==> src/rtl/pipeline_ctrl_pkg.sv <==
// Shared types for the pipeline sequencer.
//   state_t   : sequencer states (BOOT, RUN, DRAIN, HALTED)
//   fwd_sel_t : EX operand source select (register file, WB, MEM)
package pipeline_ctrl_pkg;

  typedef enum logic [1:0] {
    ST_BOOT,
    ST_RUN,
    ST_DRAIN,
    ST_HALTED
  } state_t;

  typedef enum logic [1:0] {
    FWD_RF  = 2'b00,
    FWD_WB  = 2'b01,
    FWD_MEM = 2'b10
  } fwd_sel_t;

endpackage

==> src/rtl/pipeline_hazard_ctrl_fwd_unit.sv <==
// fwd_unit: combinational operand-forwarding select for one EX source operand.
// Ports:
//   ex_rs                       in  RAW  source register read by EX
//   mem_rd / mem_reg_write      in       MEM-stage destination and write flag
//   wb_rd  / wb_reg_write       in       WB-stage destination and write flag
//   fwd_sel                     out 2    00 regfile, 01 WB, 10 MEM
// The younger MEM result wins over WB; x0 is never forwarded.
module fwd_unit
  import pipeline_ctrl_pkg::*;
#(
  parameter int unsigned RAW = 5
) (
  input  logic [RAW-1:0] ex_rs,
  input  logic [RAW-1:0] mem_rd,
  input  logic           mem_reg_write,
  input  logic [RAW-1:0] wb_rd,
  input  logic           wb_reg_write,
  output logic [1:0]     fwd_sel
);

  logic w_mem_hit;
  logic w_wb_hit;

  assign w_mem_hit = mem_reg_write && (mem_rd != '0) && (mem_rd == ex_rs);
  assign w_wb_hit  = wb_reg_write  && (wb_rd  != '0) && (wb_rd  == ex_rs);

  always_comb begin
    fwd_sel = FWD_RF;
    if (w_mem_hit)     fwd_sel = FWD_MEM;
    else if (w_wb_hit) fwd_sel = FWD_WB;
  end

endmodule

==> src/rtl/pipeline_hazard_ctrl.sv <==
// pipeline_hazard_ctrl: central sequencer for a 5-stage RISC-V pipeline.
// Boots the PC, resolves load-use stalls, taken-branch flushes and operand
// forwarding, and on a halt request drains the pipe and freezes the core.
// Only enables, flushes and mux selects are driven; no datapath storage.
// Ports:
//   clk, reset (sync, active-low), initial_address, tr (halt request)
//   id_rs1/id_rs2, ex_rs1/ex_rs2, ex_rd, ex_mem_read, ex_branch_taken,
//   ex_branch_target, mem_rd, wb_rd, mem_reg_write, wb_reg_write
//   pc_we, pc_load, pc_load_addr, ifid_we, ifid_flush, idex_flush,
//   fwd_a_sel, fwd_b_sel, halted
// Optional: define PIPE_PERF_CNT_EN to add perf_cycles, perf_stalls,
//   perf_flushes (32-bit wrapping counters, frozen while HALTED).
module pipeline_hazard_ctrl
  import pipeline_ctrl_pkg::*;
#(
  parameter int unsigned XLEN         = 32,
  parameter int unsigned RAW          = 5,
  parameter int unsigned DRAIN_CYCLES = 4
) (
  input  logic            clk,
  input  logic            reset,
  input  logic [XLEN-1:0] initial_address,
  input  logic            tr,
  input  logic [RAW-1:0]  id_rs1,
  input  logic [RAW-1:0]  id_rs2,
  input  logic [RAW-1:0]  ex_rs1,
  input  logic [RAW-1:0]  ex_rs2,
  input  logic [RAW-1:0]  ex_rd,
  input  logic            ex_mem_read,
  input  logic            ex_branch_taken,
  input  logic [XLEN-1:0] ex_branch_target,
  input  logic [RAW-1:0]  mem_rd,
  input  logic [RAW-1:0]  wb_rd,
  input  logic            mem_reg_write,
  input  logic            wb_reg_write,
  output logic            pc_we,
  output logic            pc_load,
  output logic [XLEN-1:0] pc_load_addr,
  output logic            ifid_we,
  output logic            ifid_flush,
  output logic            idex_flush,
  output logic [1:0]      fwd_a_sel,
  output logic [1:0]      fwd_b_sel,
  output logic            halted
`ifdef PIPE_PERF_CNT_EN
  ,
  output logic [31:0]     perf_cycles,
  output logic [31:0]     perf_stalls,
  output logic [31:0]     perf_flushes
`endif
);

  localparam int unsigned CNT_W = $clog2(DRAIN_CYCLES + 1);

  state_t           r_state;
  state_t           w_state_nxt;
  logic [CNT_W-1:0] r_drain_cnt;
  logic [CNT_W-1:0] w_drain_cnt_nxt;
  logic             w_lu;

  assign w_lu = ex_mem_read && (ex_rd != '0) &&
                ((ex_rd == id_rs1) || (ex_rd == id_rs2));

  always_ff @(posedge clk) begin
    if (!reset) begin
      r_state     <= ST_BOOT;
      r_drain_cnt <= '0;
    end else begin
      r_state     <= w_state_nxt;
      r_drain_cnt <= w_drain_cnt_nxt;
    end
  end

  always_comb begin
    w_state_nxt     = r_state;
    w_drain_cnt_nxt = r_drain_cnt;
    pc_we           = 1'b1;
    pc_load         = 1'b0;
    pc_load_addr    = initial_address;
    ifid_we         = 1'b1;
    ifid_flush      = 1'b0;
    idex_flush      = 1'b0;
    halted          = 1'b0;
    // Boot outputs are also forced while reset is held low, whatever the
    // registered state currently is.
    if (!reset || (r_state == ST_BOOT)) begin
      pc_we       = 1'b0;
      pc_load     = 1'b1;
      ifid_we     = 1'b0;
      ifid_flush  = 1'b1;
      idex_flush  = 1'b1;
      w_state_nxt = ST_RUN;
    end else begin
      case (r_state)
        ST_RUN: begin
          if (ex_branch_taken) begin
            pc_load      = 1'b1;
            pc_load_addr = ex_branch_target;
            ifid_flush   = 1'b1;
            idex_flush   = 1'b1;
          end else if (w_lu) begin
            pc_we      = 1'b0;
            ifid_we    = 1'b0;
            idex_flush = 1'b1;
          end
          if (tr) begin
            w_state_nxt     = ST_DRAIN;
            w_drain_cnt_nxt = CNT_W'(DRAIN_CYCLES);
          end
        end
        ST_DRAIN: begin
          pc_we = 1'b0;
          if (w_lu) begin
            ifid_we    = 1'b0;
            idex_flush = 1'b1;
          end else begin
            ifid_flush = 1'b1;
            if (r_drain_cnt == CNT_W'(1)) begin
              w_state_nxt     = ST_HALTED;
              w_drain_cnt_nxt = '0;
            end else begin
              w_drain_cnt_nxt = r_drain_cnt - CNT_W'(1);
            end
          end
        end
        ST_HALTED: begin
          pc_we      = 1'b0;
          ifid_we    = 1'b0;
          ifid_flush = 1'b1;
          idex_flush = 1'b1;
          halted     = 1'b1;
        end
        default: w_state_nxt = ST_BOOT;
      endcase
    end
  end

  fwd_unit #(.RAW(RAW)) u_fwd_a (
    .ex_rs         (ex_rs1),
    .mem_rd        (mem_rd),
    .mem_reg_write (mem_reg_write),
    .wb_rd         (wb_rd),
    .wb_reg_write  (wb_reg_write),
    .fwd_sel       (fwd_a_sel)
  );

  fwd_unit #(.RAW(RAW)) u_fwd_b (
    .ex_rs         (ex_rs2),
    .mem_rd        (mem_rd),
    .mem_reg_write (mem_reg_write),
    .wb_rd         (wb_rd),
    .wb_reg_write  (wb_reg_write),
    .fwd_sel       (fwd_b_sel)
  );

`ifdef PIPE_PERF_CNT_EN
  logic        w_active;
  logic        w_stall;
  logic        w_redirect;
  logic [31:0] r_perf_cycles;
  logic [31:0] r_perf_stalls;
  logic [31:0] r_perf_flushes;

  // A load-use hazard in RUN is only a stall when no branch redirect wins.
  assign w_active   = (r_state == ST_RUN) || (r_state == ST_DRAIN);
  assign w_redirect = (r_state == ST_RUN) && ex_branch_taken;
  assign w_stall    = w_lu && ((r_state == ST_DRAIN) ||
                               ((r_state == ST_RUN) && !ex_branch_taken));

  always_ff @(posedge clk) begin
    if (!reset) begin
      r_perf_cycles  <= '0;
      r_perf_stalls  <= '0;
      r_perf_flushes <= '0;
    end else begin
      if (w_active)   r_perf_cycles  <= r_perf_cycles  + 32'd1;
      if (w_stall)    r_perf_stalls  <= r_perf_stalls  + 32'd1;
      if (w_redirect) r_perf_flushes <= r_perf_flushes + 32'd1;
    end
  end

  assign perf_cycles  = r_perf_cycles;
  assign perf_stalls  = r_perf_stalls;
  assign perf_flushes = r_perf_flushes;
`endif

endmodule
==> config.mk <==
export PLATFORM = asap7
export DESIGN_NAME = pipeline_hazard_ctrl
export DESIGN_NICKNAME = d
export VERILOG_FILES = /design/src/rtl/pipeline_ctrl_pkg.sv /design/src/rtl/pipeline_hazard_ctrl_fwd_unit.sv /design/src/rtl/pipeline_hazard_ctrl.sv
export SDC_FILE = /design/constraint.sdc
export NUM_CORES = 1
export LEC_CHECK = 0
export BUFFER_PORTS_ARGS = -buffer_cell BUFx2_ASAP7_75t_R
export CORE_MARGIN = 1.2
export CORE_UTILIZATION = 43
export CORNER = TC
export CTS_CLUSTER_DIAMETER = 10
export DETAILED_ROUTE_END_ITERATION = 8
export PLACE_DENSITY = 0.89
export SYNTH_ARGS = -nofsm -noshare
export SYNTH_HDL_FRONTEND = slang
export SYNTH_HIERARCHICAL = 1
export SYNTH_MINIMUM_KEEP_SIZE = 0
export SYNTH_SLANG_ARGS = --single-unit
==> constraint.sdc <==
# times in ps, capacitances in fF
create_clock -name clk -period 370 [get_ports clk]
set_input_delay 0 -clock clk [delete_from_list [all_inputs] [get_ports clk]]
set_output_delay 0 -clock clk [all_outputs]
set_load 1 [all_outputs]
==> results of run 1 <==
==> metrics by stage <==
stage,setup WS (ps),power [mW],cells,hold slack [ps]
after floorplan,154,0.0668,182,17.0
after global placement,121,0.102,369,40.8
after detailed placement,119,0.103,369,40.9
after CTS,78.3,0.120,373,1.80
after global routing,67.1,0.125,373,3.47
final,77.5,0.120,373,2.79
==> logic make-up after synthesis <==
logic type / Yosys count / synth area share, %
xor gates and xnor gates: 26 / 21.5
and+or+nand+nor: 79 / 39.3
buffers and inverters: 19 / 6.03
AOI/OAI and AO/OA: 53 / 25.9
DFF: 5 / 7.35
==> routing by layer <==
| layer | routed length (um) | track usage (%) | up-vias | part of all wire (%) |
|---|---|---|---|---|
| M1 | - | - | 912 | - |
| M2 | 256 | 21.4 | 1109 | 38 |
| M3 | 267 | 16.6 | 202 | 40 |
| M4 | 92 | 3.66 | 55 | 14 |
| M5 | 56 | 4.65 | 0 | 8.3 |
| M6 | 0 | 0 | 0 | 0 |
| M7 | 0 | 0 | - | 0 |
==> worst reg2reg max path, delay by kind of cell (launching register included) <==
kind | cells | stage delay, ps
and+or+nand+nor | 1 | 40
buffers and inverters | 1 | 33
DFF | 1 | 70
AOI/OAI and AO/OA | 3 | 76
==> final cells by class <==
type / instances / area, um^2 / area share [%]
Multi-Input combinational cell: 158 / 17.2 / 54.3
Clock buffer: 4 / 0.292 / 0.923
Sequential cell: 5 / 1.46 / 4.61
Tap cell: 48 / 1.40 / 4.43
Timing Repair Buffer: 149 / 10.9 / 34.5
Inverter: 9 / 0.394 / 1.25
==> registers in the layout (all words and copies together) (netlist names) <==
register	cells
r_drain_cnt	3
r_state	2
==> synth_stat cells (all sizes together), types with 4 or more instances <==
master  count
AO21       43
AND2       38
XNOR2      16
BUF        10
XOR2       10
INV         9
NAND2       9
AND3        8
DFFHQN      5
NOR2        5
OR4         5
AND5        4
==> worst paths after layout <==
check / slack (ps) / start / endpoint
worst min-delay path: 3 / reset / r_drain_cnt[1]
worst max-delay path: 78 / r_state[0] / pc_load_addr[24]
worst max register to register: 146 / r_state[0] / r_drain_cnt[0]
worst min register to register: 82 / r_drain_cnt[1] / r_drain_cnt[1]
==> power groups by stage <==
stage	sequential (mW)	clock, mW	combinational, mW
final	0.0197	0.0174	0.0825
after global routing	0.0199	0.0183	0.0866
after CTS	0.0197	0.0176	0.0829
after detailed placement	0.0201	0	0.0828
after global placement	0.0201	0	0.0819
after floorplan	0.0199	0	0.0470
==> impl_metrics.tcl, run 1 <==
set metrics [dict create \
    status "finished clean" \
    intPower_mw 0.0805 \
    synth_area_leaders "AO21x1 18%, AND2x2 17%, XNOR2x2 8.1%" \
    yosysSeqAreaShare_pct 7.35 \
    routabilityCongestion 0.559 \
    crit_path_max_incr_delay_ps 70 \
    syn_area_um2 19.8 \
    avgViaCountPerCell 6.11 \
    hold_buffers 0 \
    io_buffers 147 \
    fmax_ghz 3.42 \
    tns_ps 0 \
    critPathKind "reg -> out" \
    p_comb_share_pct 69.0 \
    place_area_um2 31.3 \
    synth_area_leader_cell "AO21x1" \
    areaGrowthSynthToFinish_pct 59.4 \
    yosys_most_used_dff "DFFHQNx1" \
    period_needed_ps 292 \
    cts_setup_buffers 0 \
    clock_sink_count 5 \
    cts-htree-levels 1 \
    die_area_um2 84.5 \
    start_util_pct 45.7 \
    syn_nets 288 \
    final_core_util_pct 72.8 \
    arrival_ps 292 \
    clk_latency_ps 35 \
    die_y_um 9.19 \
    grt_pass1_vias 2159 \
    layout_common_cells "151 x BUFx2, 41 x AO21x1, 38 x AND2x2" \
    drc_errors 0 \
    cts_resized 0 \
    core_area_um2 43.4 \
    hold_path.class "in -> reg" \
    yosys_warnings 34 \
    cp_max_fo 32 \
    first_pass_iters 4 \
    rr_worst_depth 5 \
    async_flop_share_pct 0 \
    via_count 2278 \
    design_area_um2 31.6 \
    clkTransAtPathRegs_ps 12 \
    setup_viol_count_final 0 \
    ctsRootBufferMaster "BUFx2" \
    peakVddDrop_mv 0.770 \
    power_switching_share_pct 32.7 \
    power.switching_mw 0.0391 \
    worstSetupStartpointType "register" \
    cp_top_family "buffers and inverters" \
    yosysUniqueCellTypes 30 \
    grt_max_degree 33 \
    p_clk_share_pct 14.6 \
    hold_viol 0 \
    drtIter0Drc 31 \
    relSlewSlack_pct 75.7 \
    power_per_cell_area_mw_per_mm2 3780 \
    whs_path_depth 2 \
    synth_top_area_share_pct 18.1 \
    drive_gt1_share_pct 69.2 \
    chipWidth_um 9.19 \
    rows 24 \
    finClkSkew_ps 1.38 \
    post-route-period-util_pct 79.0 \
    cap_violations 0 \
    fillers 249 \
    p_leak_nw 26.3 \
    final_common_cell "BUFx2" \
    synth_seq_cells 5 \
    cp_num_cells 6 \
    dp_hpwl_um 614 \
    path_cells "INVx1 > AND2x2 > AND3x1 > BUFx3 > AO21x1 > BUFx2" \
    diodes 0 \
    p_seq_share_pct 16.5 \
    post_drt_wl_per_cell_um 1.80 \
    cts_made_buffers 3 \
    cp-end-kind "output port" \
    track_usage_pct 9.46 \
    cts_tree "done" \
    ioPinCount 148 \
    ant_nets 0 \
    slew_violations 0 \
    cp_slowest_cell "DFFHQNx1" \
    nNetsFinal 432 \
    overflow 0 \
    worst_pin_slew_ps 77.7 \
    synthCells 182 \
    syn_area_per_cell_um2 0.109 \
    grt_pass1_wl_um 1060 \
    required_ps 370 \
    clock_path_buffers 2 \
    path_buf_inv 3 \
    rsz0062_at_grt "false" \
    wirelength_um 672 \
]
Note: power is estimated with default switching activity, not from simulation.
==> run 2: changes to the inputs <==
Settings changed: CORE_UTILIZATION 43 to 39, PLACE_DENSITY 0.89 to 0.82.
Clock period 370 ps to 290 ps, I/O delays scaled along.
==> run 2 against run 1 <==
Effect of this change: final cell count grew 1.1%; routed wire length grew 1.2%; critical path type unchanged; die area increased by 7.5%; largest power group unchanged; final area increased by 0.97%; sequential power increased by 27%; worst hold slack got worse by 0.26 ps; worst setup slack got worse by 68 ps; combinational power rose by 30%; critical endpoint is now pc_load_addr[7]; flip-flop and latch count unchanged; utilization fell by 6.0 points.
==> impl_metrics.tcl, run 2 (synthesis results as in run 1) <==
set metrics [dict create \
    status "finished clean" \
    die_y_um 9.53 \
    worst_pin_slew_ps 60.1 \
    period_needed_ps 281 \
    diodes 0 \
    wirelength_um 680 \
    crit_path_max_incr_delay_ps 66 \
    rr_worst_depth 5 \
    io_buffers 147 \
    grt_max_degree 33 \
    dp_hpwl_um 614 \
    hold_buffers 0 \
    cp_max_fo 32 \
    drc_errors 0 \
    post-route-period-util_pct 96.9 \
    rr_startpoint "r_state[0]" \
    post_drt_wl_per_cell_um 1.80 \
    grt_pass1_vias 2213 \
    regArea_um2 1.46 \
    first_pass_iters 3 \
    critPathKind "reg -> out" \
    regMostFlops "r_drain_cnt" \
    ctsRootBufferMaster "BUFx2" \
    total_power_mw 0.154 \
    areaGrowthSynthToFinish_pct 61.0 \
    endpoint "pc_load_addr[7]" \
    avgViaCountPerCell 5.93 \
    drtIter0Drc 27 \
    path_buf_inv 3 \
    core_area_um2 47.7 \
    nNetsFinal 434 \
    final_common_cell "BUFx2" \
    cp_top_family "buffers and inverters" \
    place_area_um2 31.4 \
    cp_num_cells 6 \
    relSlewSlack_pct 81.2 \
    hold_path.class "in -> reg" \
    tns_ps 0 \
    clock_sink_count 5 \
    path_cells "INVx2 > OR4x1 > BUFx4f > AND2x2 > AO21x1 > BUFx2" \
    cts_tree "done" \
    worstSetupStartpointType "register" \
    layout_common_cells "151 x BUFx2, 41 x AO21x1, 38 x AND2x2" \
    cp-end-kind "output port" \
    largest_register_ffs 3 \
    clk_latency_ps 36 \
    start_util_pct 41.5 \
    die_area_um2 90.8 \
    clock_path_buffers 2 \
    ioPinCount 148 \
    slew_violations 0 \
    m3_length_um 260 \
    cts-htree-levels 1 \
    setup_viol_count_final 0 \
    wl_m4_um 132 \
    design_area_um2 31.9 \
    overflow 0 \
    r2r_end "r_drain_cnt[0]" \
    drive_gt1_share_pct 69.7 \
    via_count 2235 \
    track_usage_pct 8.63 \
    hold_slack_ps 2.53 \
    largestRegisters "r_drain_cnt (3), r_state (2)" \
    crit_path_start "r_state[1]" \
    routabilityCongestion 0.563 \
    cap_violations 0 \
    p_leak_nw 26.7 \
    rrSetupSlack_ps 75 \
    power_per_cell_area_mw_per_mm2 4830 \
    fillers 304 \
    rows 25 \
    wl_m2_um 220 \
    peakVddDrop_mv 1.33 \
    fmax_ghz 3.56 \
    clkTransAtPathRegs_ps 13 \
    worst_slack_ps 9.10 \
    cts_made_buffers 3 \
    multi_input_area_um2 17.2 \
    hold_viol 0 \
    cp_slowest_cell "DFFHQNx1" \
    rsz0062_at_grt "false" \
    ant_nets 0 \
    required_ps 290 \
    arrival_ps 281 \
    finClkSkew_ps 1.44 \
    dpl_worst_slack_ps 39.0 \
    grt_pass1_wl_um 1010 \
    chipWidth_um 9.53 \
]
==> run 2: worst min path at each step <==
stage / from / end / slack (ps) / depth (start not counted)
floorplan: ex_branch_target[0] / pc_load_addr[0] / 17 / 1
global placement: reset / r_drain_cnt[1] / 40 / 2
detailed placement: reset / r_drain_cnt[1] / 41 / 2
CTS: reset / r_drain_cnt[1] / 2 / 2
global route: reset / r_drain_cnt[1] / 3 / 2
finish: reset / r_drain_cnt[1] / 3 / 2
==> run 2: layout make-up <==
class | count | area share, %
clock buffers | 4 | 0.914
multi-input cells | 158 | 53.8
well taps | 50 | 4.57
flip-flops and latches | 5 | 4.57
inverters | 9 | 1.28
repair buffers | 151 | 34.9
==> run 2: what timing repair did <==
action | 4_1_cts | 5_1_grt
setup endpoints to repair | 5 | 32
gates cloned | 0 | 0
gates resized for setup | 1 | 2
hold endpoints to repair | 0 | 0
setup buffers | 0 | 2
==> run 2: metrics by stage <==
stage,std cells,utilization [%]
after floorplan,182,-
after global placement,371,65.7
after detailed placement,371,65.7
after CTS,375,66.4
after global routing,377,66.8
final,377,66.8
==> run 2: worst register-to-register path, stage by stage (launching register included) <==
cell and delay (ps):
DFFHQNx1 66, INVx1 31, AND3x1 39, OAI21x1 15
AO21x1 28, AO32x1 32
==> run 2: report_power, final <==
group          leakage (nW)  switching [mW]  internal (mW)
combinational          25.3          0.0396         0.0672
clock                 0.273         0.00849         0.0138
sequential             1.12         0.00224         0.0228
total                  26.7          0.0504          0.104
==> run 2: routing by layer <==
metal	share of wire (%)	global-route usage [%]
M7	0	0
M4	19	4.25
M5	9.7	4.37
M2	32	17.6
M6	0	0
M3	38	16.1
==> run 3: changes to the inputs <==
Settings changed: CORE_MARGIN 1.2 to 1.
==> run 3 against run 2 <==
Effect of this change: routed wire length down 10%; clock power about the same; clock skew up 0.33 ps; register-to-register slack worse by 2 ps; sequential power about the same; global-route usage up 0.14 points; fmax up 0.83%; utilization down 2.5 points; worst hold slack better by 0.14 ps; sequential share of layout area about the same; worst setup slack better by 2.3 ps.
==> impl_metrics.tcl, run 3 (synthesis results as in run 1) <==
set metrics [dict create \
    status "finished clean" \
    ctsRootBufferMaster "BUFx2" \
    p_comb_share_pct 69.3 \
    worst_pin_slew_ps 60.8 \
    diodes 0 \
    peakVddDrop_mv 1.13 \
    worstSetupStartpointType "register" \
    cts_tree "done" \
    post_drt_wl_per_cell_um 1.61 \
    power_switching_share_pct 32.4 \
    areaGrowthSynthToFinish_pct 61.2 \
    cap_violations 0 \
    routabilityCongestion 0.524 \
    post-route-period-util_pct 96.1 \
    drc_errors 0 \
    wirelength_um 610 \
    chipWidth_um 9.13 \
    p_leak_nw 26.7 \
    arrival_ps 279 \
    critPathKind "reg -> out" \
    setup_viol_count_final 0 \
    intPower_mw 0.104 \
    regMostFlops "r_drain_cnt" \
    dp_hpwl_um 548 \
    hold_viol 0 \
    clkTransAtPathRegs_ps 12 \
    power.switching_mw 0.0499 \
    slew_violations 0 \
    drive_gt1_share_pct 69.7 \
    grt_max_degree 33 \
    required_ps 290 \
    tns_ps 0 \
    period_needed_ps 279 \
    track_usage_pct 8.76 \
    relSlewSlack_pct 81.0 \
    cp_max_fo 32 \
    grt_pass1_vias 2198 \
    p_seq_share_pct 16.3 \
    clock_sink_count 5 \
    finClkSkew_ps 1.77 \
    cp-end-kind "output port" \
    die_area_um2 83.4 \
    layout_common_cells "151 x BUFx2, 41 x AO21x1, 38 x AND2x2" \
    first_pass_iters 3 \
    m3_length_um 240 \
    fmax_ghz 3.59 \
    clk_latency_ps 36 \
    ant_nets 0 \
    clock_path_buffers 2 \
    io_buffers 147 \
    ioPinCount 148 \
    final_core_util_pct 64.4 \
    start_util_pct 39.9 \
    cts_made_buffers 3 \
    p_clk_share_pct 14.4 \
    rsz0062_at_grt "false" \
    grt_pass1_wl_um 976 \
    cts-htree-levels 1 \
    overflow 0 \
    rows 26 \
    via_count 2270 \
    largest_register_ffs 3 \
    core_area_um2 49.7 \
    final_common_cell "BUFx2" \
    die_y_um 9.13 \
    avgViaCountPerCell 5.99 \
    hold_slack_ps 2.67 \
    hold_path.class "in -> reg" \
    wl_m2_um 230 \
    nNetsFinal 434 \
    drtIter0Drc 43 \
    power_per_cell_area_mw_per_mm2 4810 \
    wl_m4_um 82 \
    largestRegisters "r_drain_cnt (3), r_state (2)" \
]
## run 3: cell counts in the layout (fill, tap and decap cells not counted)
Identical to the previous run, type by type.
## run 3: layout make-up
cell class	instances	area [um^2]
fill	294	17.7
timing repair buffer	151	11.1
multi-input combinational	158	17.2
tap	52	1.52
sequential	5	1.46
clock buffer	4	0.292
inverter	9	0.408
## run 3: worst paths after layout
path | from | to | slack [ps] | depth (start not counted)
hold / removal | reset | r_drain_cnt[1] | 3 | 2
setup / recovery | r_state[1] | pc_load_addr[24] | 11 | 6
setup reg to reg | r_state[0] | r_drain_cnt[0] | 73 | 5
hold reg to reg | r_drain_cnt[1] | r_drain_cnt[1] | 80 | 2
## run 3: timing repair
action	in CTS	in global routing
setup buffers	0	2
setup endpoints to repair	18	32
hold buffers	0	0
gates cloned	0	0
resized for setup	1	2
## run 3: per-stage QoR
step / total power, mW / cell area, um^2 / instances / worst slack (ps)
floorplan: 0.0853 / 19.8 / 182 / 73.9
global placement: 0.130 / 31.4 / 373 / 41.8
detailed placement: 0.131 / 31.4 / 373 / 39.0
CTS: 0.153 / 31.8 / 377 / 1.96
global route: 0.160 / 32.0 / 379 / 0.387
finish: 0.154 / 32.0 / 379 / 11.4
## run 3: critical path: stages, from the launching register on
cell and delay [ps]:
DFFHQNx1 67, INVx2 22, OR4x1 41, BUFx4f 35, AND2x2 30, AO21x1 21, BUFx2 20
## run 3: routing by layer
layer	up-vias	GRT usage (%)	share of wire, %
M1	914	-	-
M6	0	0	0
M4	58	3.78	13
M5	0	5.21	9.2
M2	1110	19.4	38
M3	188	14.9	39
M7	-	0	0
## run 3: power groups by stage
stage | Combinational (mW) | Clock (mW) | Sequential [mW]
after floorplan | 0.0599 | 0 | 0.0253
after global placement | 0.104 | 0 | 0.0256
after detailed placement | 0.105 | 0 | 0.0256
after CTS | 0.106 | 0.0223 | 0.0251
after global routing | 0.111 | 0.0237 | 0.0251
final | 0.106 | 0.0222 | 0.0250
